File: config.mk
export PLATFORM = ihp-sg13g2
export DESIGN_NAME = alu_cmd_driver_flat
export DESIGN_NICKNAME = d
export VERILOG_FILES = /design/src/rtl/alu_cmd_driver_if.sv /design/src/rtl/alu_cmd_driver.sv /design/src/flat_wrapper.sv
export SDC_FILE = /design/constraint.sdc
export NUM_CORES = 1
export LEC_CHECK = 0
export ABC_CLOCK_PERIOD_IN_PS = 2780
export BUFFER_PORTS_ARGS = -buffer_cell sg13g2_buf_2
export CAP_MARGIN = 30
export CORE_MARGIN = 20
export CORE_UTILIZATION = 55
export CTS_BUF_LIST = sg13g2_buf_4 sg13g2_buf_8
export CTS_CLUSTER_DIAMETER = 80
export DETAILED_ROUTE_END_ITERATION = 10
export GPL_TIMING_DRIVEN = 0
export PLACE_DENSITY_LB_ADDON = 0.08
export SYNTH_ARGS = -nofsm -noshare
export SYNTH_HDL_FRONTEND = slang
export SYNTH_SLANG_ARGS = --single-unit
File: constraint.sdc
create_clock -name clk -period 2.78 [get_ports clk]
set_input_delay 0.556 -clock clk [delete_from_list [all_inputs] [get_ports clk]]
set_output_delay 0.556 -clock clk [all_outputs]
set_load 0.02 [all_outputs]
File: src/rtl/alu_cmd_driver_if.sv
// Command/response channel bundle for alu_cmd_driver.
// The master side (a sequencer or datapath controller) issues commands and
// consumes responses. The slave side (the driver) accepts commands and
// produces responses.
interface alu_cmd_driver_if;
    logic        cmd_valid;
    logic        cmd_ready;
    logic [31:0] cmd_a;
    logic [31:0] cmd_b;
    logic [4:0]  cmd_shamt;
    logic [3:0]  cmd_funct;
    logic        rsp_valid;
    logic        rsp_ready;
    logic [31:0] rsp_data;
    logic [3:0]  rsp_funct;

    modport master (
        output cmd_valid, cmd_a, cmd_b, cmd_shamt, cmd_funct, rsp_ready,
        input  cmd_ready, rsp_valid, rsp_data, rsp_funct
    );

    modport slave (
        input  cmd_valid, cmd_a, cmd_b, cmd_shamt, cmd_funct, rsp_ready,
        output cmd_ready, rsp_valid, rsp_data, rsp_funct
    );
endinterface

File: src/rtl/alu_cmd_driver.sv
// Issuer/collector for a fixed-latency ALU.
// A command is accepted only in IDLE, and its operands are registered onto the
// ALU bus. The driver waits ALU_LAT edges, captures the ALU result and presents
// it on the response channel until it is taken. Only one operation is in
// flight at a time. The operand bus holds its value until the next accept, so
// the ALU always sees stable inputs.
module alu_cmd_driver #(
    parameter int ALU_LAT = 1,   // edges from stable operands to valid out, 0..15
    parameter int CNT_W   = 16   // width of completed-operation counter
) (
    input  logic              clk,
    input  logic              rst,
    alu_cmd_driver_if.slave   bus,
    output logic [31:0]       alu_a,
    output logic [31:0]       alu_b,
    output logic [4:0]        alu_shamt,
    output logic [3:0]        alu_funct,
    input  logic [31:0]       alu_out,
    output logic [CNT_W-1:0]  ops_done
);

    typedef enum logic [1:0] {
        IDLE = 2'd0,
        WAIT = 2'd1,
        RESP = 2'd2
    } state_t;

    localparam logic [3:0] LAT_INIT = 4'(ALU_LAT);

    state_t            state_reg, state_next;
    logic [3:0]        cnt_reg, cnt_next;
    logic [31:0]       a_reg, a_next;
    logic [31:0]       b_reg, b_next;
    logic [4:0]        shamt_reg, shamt_next;
    logic [3:0]        funct_reg, funct_next;
    logic              rsp_valid_reg, rsp_valid_next;
    logic [31:0]       rsp_data_reg, rsp_data_next;
    logic [3:0]        rsp_funct_reg, rsp_funct_next;
    logic [CNT_W-1:0]  ops_reg, ops_next;
    logic              cmd_accept;

    // Ready comes straight from the state so the source sees it in the same cycle.
    assign bus.cmd_ready = (state_reg == IDLE) && !rst;
    assign cmd_accept    = bus.cmd_valid && bus.cmd_ready;

    assign alu_a         = a_reg;
    assign alu_b         = b_reg;
    assign alu_shamt     = shamt_reg;
    assign alu_funct     = funct_reg;
    assign bus.rsp_valid = rsp_valid_reg;
    assign bus.rsp_data  = rsp_data_reg;
    assign bus.rsp_funct = rsp_funct_reg;
    assign ops_done      = ops_reg;

    // State and datapath registers. Reset aborts any in-flight operation.
    always_ff @(posedge clk) begin
        if (rst) begin
            state_reg     <= IDLE;
            cnt_reg       <= '0;
            a_reg         <= '0;
            b_reg         <= '0;
            shamt_reg     <= '0;
            funct_reg     <= '0;
            rsp_valid_reg <= 1'b0;
            rsp_data_reg  <= '0;
            rsp_funct_reg <= '0;
            ops_reg       <= '0;
        end else begin
            state_reg     <= state_next;
            cnt_reg       <= cnt_next;
            a_reg         <= a_next;
            b_reg         <= b_next;
            shamt_reg     <= shamt_next;
            funct_reg     <= funct_next;
            rsp_valid_reg <= rsp_valid_next;
            rsp_data_reg  <= rsp_data_next;
            rsp_funct_reg <= rsp_funct_next;
            ops_reg       <= ops_next;
        end
    end

    // Next-state and register-update decode. Every register holds by default.
    always_comb begin
        state_next     = state_reg;
        cnt_next       = cnt_reg;
        a_next         = a_reg;
        b_next         = b_reg;
        shamt_next     = shamt_reg;
        funct_next     = funct_reg;
        rsp_valid_next = rsp_valid_reg;
        rsp_data_next  = rsp_data_reg;
        rsp_funct_next = rsp_funct_reg;
        ops_next       = ops_reg;

        case (state_reg)
            IDLE: begin
                if (cmd_accept) begin
                    a_next     = bus.cmd_a;
                    b_next     = bus.cmd_b;
                    shamt_next = bus.cmd_shamt;
                    funct_next = bus.cmd_funct;
                    cnt_next   = LAT_INIT;
                    state_next = WAIT;
                end
            end
            WAIT: begin
                if (cnt_reg != 4'd0) begin
                    cnt_next = cnt_reg - 4'd1;
                end else begin
                    // The operands have been stable for ALU_LAT edges, so alu_out is valid.
                    rsp_data_next  = alu_out;
                    rsp_funct_next = funct_reg;
                    rsp_valid_next = 1'b1;
                    state_next     = RESP;
                end
            end
            RESP: begin
                if (rsp_valid_reg && bus.rsp_ready) begin
                    rsp_valid_next = 1'b0;
                    ops_next       = ops_reg + CNT_W'(1);
                    state_next     = IDLE;
                end
            end
            default: begin
                state_next = IDLE;
            end
        endcase
    end

endmodule
File: src/flat_wrapper.sv
// flat-port wrapper written by rule: the top's interface ports become plain ports
module alu_cmd_driver_flat 
#(
    parameter int ALU_LAT = 1,                                                    
    parameter int CNT_W   = 16                                          
)
  (clk, rst, alu_a, alu_b, alu_shamt, alu_funct, alu_out, ops_done, bus_cmd_valid, bus_cmd_a, bus_cmd_b, bus_cmd_shamt, bus_cmd_funct, bus_rsp_ready, bus_cmd_ready, bus_rsp_valid, bus_rsp_data, bus_rsp_funct);
  alu_cmd_driver_if bus_i ();
  input  logic clk;
  input  logic rst;
  output logic [31:0] alu_a;
  output logic [31:0] alu_b;
  output logic [4:0] alu_shamt;
  output logic [3:0] alu_funct;
  input  logic [31:0] alu_out;
  output logic [CNT_W-1:0] ops_done;
  input wire logic [$bits(bus_i.cmd_valid)-1:0] bus_cmd_valid;
  input wire logic [$bits(bus_i.cmd_a)-1:0] bus_cmd_a;
  input wire logic [$bits(bus_i.cmd_b)-1:0] bus_cmd_b;
  input wire logic [$bits(bus_i.cmd_shamt)-1:0] bus_cmd_shamt;
  input wire logic [$bits(bus_i.cmd_funct)-1:0] bus_cmd_funct;
  input wire logic [$bits(bus_i.rsp_ready)-1:0] bus_rsp_ready;
  output wire logic [$bits(bus_i.cmd_ready)-1:0] bus_cmd_ready;
  output wire logic [$bits(bus_i.rsp_valid)-1:0] bus_rsp_valid;
  output wire logic [$bits(bus_i.rsp_data)-1:0] bus_rsp_data;
  output wire logic [$bits(bus_i.rsp_funct)-1:0] bus_rsp_funct;
  assign bus_i.cmd_valid = bus_cmd_valid;
  assign bus_i.cmd_a = bus_cmd_a;
  assign bus_i.cmd_b = bus_cmd_b;
  assign bus_i.cmd_shamt = bus_cmd_shamt;
  assign bus_i.cmd_funct = bus_cmd_funct;
  assign bus_i.rsp_ready = bus_rsp_ready;
  assign bus_cmd_ready = bus_i.cmd_ready;
  assign bus_rsp_valid = bus_i.rsp_valid;
  assign bus_rsp_data = bus_i.rsp_data;
  assign bus_rsp_funct = bus_i.rsp_funct;
  alu_cmd_driver #(.ALU_LAT(ALU_LAT), .CNT_W(CNT_W)) u_core (.clk(clk), .rst(rst), .bus(bus_i), .alu_a(alu_a), .alu_b(alu_b), .alu_shamt(alu_shamt), .alu_funct(alu_funct), .alu_out(alu_out), .ops_done(ops_done));
endmodule
==> results.ini, run 1 <==
[status]
status = complete, but fails checks
violations = fanout limit

[critical_path]
crit_fanout = 8
worstPathRequired_ps = 2940
startpoint_type = input port
r2r_start = u_core.state_reg[1]$_SDFFE_PP0P_
endpoint_kind = flop
reg2reg_depth = 8
critPathKind = in -> reg
worstPathArrival_ps = 1920
critPathLaunch = rst

[routing]
vias_per_cell = 5.14
wirelength_metal2_um = 15000
routedWlPerCell_um = 25.5
wl_metal3_um = 11300
drtPass1Iterations = 4
drc = 0
wl_metal4_um = 782
ant_nets = 0
num_vias = 5466
totalWireLength_um = 27100
drt_iter0_drc = 256

[sta]
setup_slack_ps = 1020
fin_setup_tns_ps = 0
finalSetupViolCount = 0
post-route-min-period_ps = 1760
timing.fmax_mhz = 570
hold_viol_final = 0
slew_violations = 0
finalCritPeriodShare_pct = 63.1
worst_pin_slew_ps = 343
fanout_violations = 1
clock-skew-final_ps = 5.73
rsz0062_at_grt = no
slew_headroom_pct = 86.3

[global_routing]
grt.busiest_layer = Metal2
use_metal4_pct = 0.151
grt_max_degree = 17
first_global_vias = 5743
metal2_usage_pct = 28.7
antenna_found_initial = 0
grt_overflow = 0
grtUsagemetal3_pct = 16.4
grt_util_all_layers_pct = 11.0
grt_pass1_wl_um = 40500

[floorplanning]
start_util_pct = 56.9
fp-row-count = 36
pin_count = 236
tap_cells = 0
die-width_um = 180
coreArea_sq_um = 19000
dieHeight_um = 180
dieArea_sq_um = 32500

[placement]
pre_cts_ws_ps = 727
routabilityCongestion = 0.604
io_buffers = 234
dpl.hpwl_um = 21500
placed_cell_area_sq_um = 14200
dp_cells = 1010

[logic_synthesis]
syn_inst = 606
syn_avg_cell_area_sq_um = 17.9
synth_cell_types = 32
synth-seq-cells = 132
ys_seq_area_share_pct = 59.8
ys.warnings.count = 1
syn_area_sq_um = 10800

[clock_network]
clockBufferDepth = 3
clkTransAtPathRegs_ps = 20
clk_latency_ps = 290
cts_tree = built
cts_resized = 0
cts_buffers = 49
postCtsSetupRepairBufs = 0
cts_root_buf = buf_8
postCtsHoldBufs = 0
cts.sinks = 132
htree_levels = 5

[min_path]
min_from = u_core.alu_b[31]$_SDFFE_PP0P_
hold_class = reg -> reg
hold_depth = 2

[pwr]
vdd.ir_drop.worst_mv = 13.0
power_leakage_nw = 344
power.density_nw_per_um2 = 337

[layout]
fillers = 787
layout-drive-gt1-share_pct = 30.0
diodes = 0
design_area_sq_um = 15400
stdcell_count = 1063
area_growth_pct = 41.9
layout.nets = 1170
multi_input_area_sq_um = 3680
seq_area_sq_um = 6470

[flow_run]
cap_violations = 0

## layout make-up
type / instances / share of cell area [%]
Multi-Input combinational cell: 422 / 23.9
Tie cell: 132 / 6.24
Sequential cell: 132 / 42.1
Timing Repair Buffer: 273 / 15.7
Inverter: 6 / 0.213
Buffer: 45 / 4.15
Clock inverter: 4 / 0.142
Clock buffer: 49 / 7.53
## worst paths after layout
check / end / slack [ps]
min reg2reg: u_core.alu_b[31]$_SDFFE_PP0P_ / 290
max: u_core.alu_a[23]$_SDFFE_PP0P_ / 1020
max reg2reg: u_core.alu_a[23]$_SDFFE_PP0P_ / 1110
min: u_core.alu_b[31]$_SDFFE_PP0P_ / 290
## cells in the mapped netlist
master	count	area, sq um
and4_1	2	29.0
nand4_1	7	76.2
o21ai_1	81	735
a21oi_1	48	435
nand3_1	6	54.4
a21oi_2	1	14.5
or3_1	8	102
and2_1	4	36.3
a21o_1	1	12.7
nor4_1	4	43.5
buf_2	8	72.6
a22oi_1	2	21.7
dfrbpq_1	132	6470
and3_1	1	12.7
nor2_2	1	10.9
nor2b_1	2	18.1
nor2b_2	1	12.7
mux2_1	1	18.1
nand2_1	150	1090
or4_1	1	14.5
xnor2_1	6	87.1
buf_4	13	189
nor3_1	2	18.1
nor3_2	1	16.3
buf_1	13	94.3
buf_16	1	45.4
buf_8	10	236
tiehi	1	7.26
nand2b_1	75	680
nor2_1	15	109
inv_1	6	32.7
xor2_1	2	29.0
## cells by family after synthesis
| family | synth area share (%) |
|---|---|
| and+or+nand+nor | 21.5 |
| xor gates and xnor gates | 1.07 |
| other | 0.0671 |
| DFF | 59.8 |
| muxes | 0.168 |
| AOI/OAI and AO/OA | 11.3 |
| buffers and inverters | 6.19 |
## worst max-delay path, stage by stage
cell and delay [ps]:
buf_4 90, nor3_2 140, and2_1 120, buf_2 110, buf_8 90, buf_1 280, buf_4 210, buf_1 190
o21ai_1 120
## through the flow
step                hold slack, ps  utilization (%)  total power, mW
CTS                            297             80.8             5.18
finish                         294             80.8             5.17
global placement               286             73.1             3.23
floorplan                      296                -             3.05
global route                   310             80.8             5.33
detailed placement             289             74.6             3.27
## metal layers
metal | vias to the layer above | part of all wire (%)
Metal5 | - | 0.041
Metal1 | 2886 | -
Metal4 | 2 | 2.9
Metal3 | 133 | 42
Metal2 | 2445 | 55
## cell usage in the layout (no fill, tap or decap), types with 2 or more instances in the layout
cell type	n
nand2b_1	75
tiehi	132
buf_2	242
nand2_1	150
nor2b_1	2
and2_1	4
xor2_1	2
nor4_1	4
a21oi_1	48
inv_1	10
or3_1	8
and4_1	2
buf_4	13
o21ai_1	81
dfrbpq_1	132
xnor2_1	6
nor2_1	15
nand4_1	7
buf_1	52
nor3_1	2
buf_8	59
a22oi_1	2
nand3_1	6
## report_power, final
part | switching [mW] | internal, mW
clock network | 0.622 | 1.29
logic | 0.273 | 0.207
registers | 0.0460 | 2.73
(Power assumes the default switching activity.)
==> run 2, diff against run 1 <==
Settings changed: ABC_CLOCK_PERIOD_IN_PS 2780 to 1690, CORE_UTILIZATION 55 to 52.
Clock period 2.78 ns to 1.69 ns, I/O delays scaled along.
==> results.ini, run 2 (synthesized netlist as in run 1, its figures left out) <==
[floorplanning]
fp-row-count = 37
tap_cells = 0
pin_count = 236
die-width_um = 184
coreArea_sq_um = 20100
dieArea_sq_um = 33900
start_util_pct = 53.7
dieHeight_um = 184

[clock_network]
cts_buffers = 49
postCtsSetupRepairBufs = 0
clkTransAtPathRegs_ps = 30
cts_tree = built
clockBufferDepth = 3
cts_root_buf = buf_8
cts.sinks = 132
clk_latency_ps = 300
cts_resized = 0
postCtsHoldBufs = 0
htree_levels = 5

[critical_path]
crit_fanout = 8
ff2ff_setup_slack_ps = 190
endpoint_kind = flop
startpoint_type = flop
worstPathRequired_ps = 1850
critPathKind = reg -> reg
worstPathArrival_ps = 1660

[sta]
fanout_violations = 1
timing.fmax_mhz = 668
slew_headroom_pct = 89.8
rsz0062_at_grt = no
hold_slack_ps = 202
setup_slack_ps = 193
worst_pin_slew_ps = 257
clock-skew-final_ps = 11.5
finalCritPeriodShare_pct = 88.6
slew_violations = 0
post-route-min-period_ps = 1500
fin_setup_tns_ps = 0
finalSetupViolCount = 0
hold_viol_final = 0

[status]
violations = fanout limit
status = complete, but fails checks

[layout]
area_growth_pct = 41.9
diodes = 0
stdcell_count = 1063
seq_area_sq_um = 6470
layout_common_cells = buf_2 (244), nand2_1 (150), dfrbpq_1 (132), tiehi (132), o21ai_1 (81)
multi_input_area_sq_um = 3680
layout.nets = 1170
fillers = 903
layout_commonest_cell = buf_2
layout-drive-gt1-share_pct = 30.2

[pwr]
vdd.ir_drop.worst_mv = 12.3
power.density_nw_per_um2 = 554
power_leakage_nw = 410

[placement]
routabilityCongestion = 0.575
pre_cts_ws_ps = -60.2
dpl.hpwl_um = 21600
dp_cells = 1010
io_buffers = 234

[routing]
totalWireLength_um = 27100
ant_nets = 0
drc = 0
routedWlPerCell_um = 25.5
vias_per_cell = 5.13
drt_iter0_drc = 254
drtPass1Iterations = 4
num_vias = 5450

[global_routing]
first_global_vias = 5707
grt_util_all_layers_pct = 10.6
antenna_found_initial = 0
grt_pass1_wl_um = 40400
grt_overflow = 0
grt_max_degree = 17

[min_path]
hold_class = in -> reg

[flow_run]
cap_violations = 0

-- run 2: layout make-up --
cell class / count / share of cell area (%)
tie: 132 / 6.24
inverter: 6 / 0.213
clock buffer: 49 / 7.53
multi-input combinational: 422 / 23.9
clock inverter: 4 / 0.142
sequential: 132 / 42.1
timing repair buffer: 273 / 15.7
buffer: 45 / 4.15
-- run 2: worst paths after layout --
check,cells after the start,endpoint,startpoint
min,3,u_core.alu_b[11]$_SDFFE_PP0P_,bus_cmd_b[11]
max reg2reg,8,u_core.bus.rsp_funct[1]$_SDFFE_PP0P_,u_core.state_reg[0]$_SDFFE_PP0P_
min reg2reg,2,u_core.bus.rsp_data[2]$_SDFFE_PP0P_,u_core.bus.rsp_data[2]$_SDFFE_PP0P_
max,8,u_core.bus.rsp_funct[1]$_SDFFE_PP0P_,u_core.state_reg[0]$_SDFFE_PP0P_
-- run 2: power by group --
group	switching [mW]	internal [mW]	total (mW)
registers	0.0732	4.49	4.57
clock network	1.03	2.12	3.15
logic	0.447	0.340	0.788
-- run 2: worst max-delay path, cell delays in order, from the launching register on --
cell      delay (ps)
dfrbpq_1         240
nor2b_2          180
and4_1           180
buf_4             90
buf_2            140
buf_8            110
buf_1            190
nand2_1          120
a21oi_1           90
-- run 2: layer usage --
metal,wire (um),vias to the layer above,track usage (%)
Metal5,0,-,0
Metal4,887,0,0.294
Metal3,11400,139,15.8
Metal2,14800,2423,27.9
Metal1,-,2888,-
-- run 2: per-stage QoR --
stage               util, %  area (sq um)  power [mW]
floorplan                 -         11800        5.01
global placement       69.0         13900        5.32
detailed placement     70.4         14200        5.38
CTS                    76.2         15400        8.53
global route           76.3         15400        8.77
finish                 76.3         15400        8.50
==> run 3, diff against run 2 <==
Settings changed: BUFFER_PORTS_ARGS -buffer_cell sg13g2_buf_2 to -buffer_cell sg13g2_buf_4, GPL_ROUTABILITY_DRIVEN set to 0.
==> results.ini, run 3 (synthesized netlist as in run 1, its figures left out) <==
[layout]
design_area_sq_um = 16600
fillers = 766
layout_commonest_cell = buf_4
diodes = 0
stdcell_count = 1063
layout.nets = 1170
area_growth_pct = 53.7
layout-drive-gt1-share_pct = 30.1
layout_common_cells = buf_4 (247), nand2_1 (150), dfrbpq_1 (132), tiehi (132), o21ai_1 (81)

[placement]
dpl.hpwl_um = 22000
placed_cell_area_sq_um = 15400
dp_cells = 1010
io_buffers = 234

[floorplanning]
pin_count = 236
start_util_pct = 53.7
tap_cells = 0
fp-row-count = 37
dieHeight_um = 184
die-width_um = 184
coreArea_sq_um = 20100
dieArea_sq_um = 33900

[clock_network]
cts_root_buf = buf_8
clkTransAtPathRegs_ps = 30
cts_tree = built
clk_latency_ps = 300
cts.sinks = 132
clockBufferDepth = 3
postCtsSetupRepairBufs = 0
htree_levels = 5
cts_buffers = 49
postCtsHoldBufs = 0

[global_routing]
grt_overflow = 0
grt_util_all_layers_pct = 10.8
grt_pass1_wl_um = 40700
antenna_found_initial = 0
grt_max_degree = 17
first_global_vias = 5684

[routing]
ant_nets = 0
routedWlPerCell_um = 25.9
vias_per_cell = 5.11
wl_metal4_um = 946
drtPass1Iterations = 4
drt_iter0_drc = 263
num_vias = 5430
drc = 0
wl_metal3_um = 11400
totalWireLength_um = 27500
wirelength_metal2_um = 15200

[sta]
hold_viol_final = 0
slew_headroom_pct = 89.7
slew_violations = 0
worst_pin_slew_ps = 257
post-route-min-period_ps = 1550
clock-skew-final_ps = 10.6
finalSetupViolCount = 0
timing.fmax_mhz = 646
finalCritPeriodShare_pct = 91.6
rsz0062_at_grt = no
fanout_violations = 1

[pwr]
p_switching_mw = 1.56
clkPwrFrac_pct = 36.5
p_sw_share_pct = 18.1
p_total_mw = 8.65
p_int_mw = 7.09
seqPwrFrac_pct = 52.9
power_leakage_nw = 372
power_frac_comb_pct = 10.7
vdd.ir_drop.worst_mv = 7.84
power.density_nw_per_um2 = 520

[flow_run]
cap_violations = 0

[critical_path]
critPathKind = reg -> reg
worstPathRequired_ps = 1860
worstPathArrival_ps = 1720
startpoint_type = flop
crit_fanout = 8
endpoint_kind = flop

[status]
violations = fanout limit
status = complete, but fails checks

[min_path]
hold_class = in -> reg

run 3: cell types whose count changed in the layout (fill, tap and decap cells not counted):
cell,change
buf_1,+1
buf_2,-235
buf_4,+234
run 3: path summary, 6_finish.rpt:
kind / slack [ps] / from / to / cells past startpoint
setup / recovery: 140 / u_core.state_reg[0]$_SDFFE_PP0P_ / u_core.bus.rsp_funct[0]$_SDFFE_PP0P_ / 8
setup reg to reg: 140 / u_core.state_reg[0]$_SDFFE_PP0P_ / u_core.bus.rsp_funct[0]$_SDFFE_PP0P_ / 8
hold / removal: 200 / bus_cmd_a[14] / u_core.alu_a[14]$_SDFFE_PP0P_ / 3
hold reg to reg: 300 / u_core.bus.rsp_data[26]$_SDFFE_PP0P_ / u_core.bus.rsp_data[26]$_SDFFE_PP0P_ / 2
run 3: critical path, cell delays in order, from the launching register on:
cell	delay, ps
dfrbpq_1	250
nor2b_2	190
and4_1	180
buf_4	90
buf_1	210
buf_8	140
buf_1	180
nand2_1	90
a21oi_1	80
run 3: per-layer routing:
metal	vias up	track usage (%)	part of all wire [%]
Metal4	0	0.481	3.4
Metal1	2884	-	-
Metal5	-	0	0
Metal2	2404	28.4	55
Metal3	142	15.9	42
run 3: final cells by class:
class                      instances  area (sq um)  area share [%]
sequential                       132          6470            38.9
timing repair buffer             273          3680            22.1
multi-input combinational        422          3680            22.1
clock buffer                      49          1160            6.95
tie                              132           958            5.76
buffer                            45           637            3.83
inverter                           6          32.7           0.196
clock inverter                     4          21.8           0.131
run 3: power by group through the flow:
stage / clock (mW) / combinational [mW] / sequential, mW
after global placement: 0 / 0.867 / 4.60
after global routing: 3.32 / 0.995 / 4.59
after CTS: 3.18 / 0.927 / 4.57
final: 3.16 / 0.923 / 4.57
after floorplan: 0 / 0.318 / 4.69
after detailed placement: 0 / 0.920 / 4.61
run 3: per-stage QoR:
stage | util [%] | hold WS, ps | setup TNS [ps] | setup slack [ps]
after CTS | 82.6 | 177 | 0 | 35.7
after global placement | 75.3 | 289 | 0 | 377
after detailed placement | 76.7 | 291 | -3290 | -100
after floorplan | - | 296 | 0 | 502
final | 82.6 | 197 | 0 | 142
after global routing | 82.6 | 169 | 0 | 18.9
run 3: repair_timing:
| item | 4_1_cts | 5_1_grt |
|---|---|---|
| endpoints found under the hold margin | 0 | 0 |
| endpoints found under the setup margin | 0 | 47 |
| gates resized for setup | 0 | 1 |
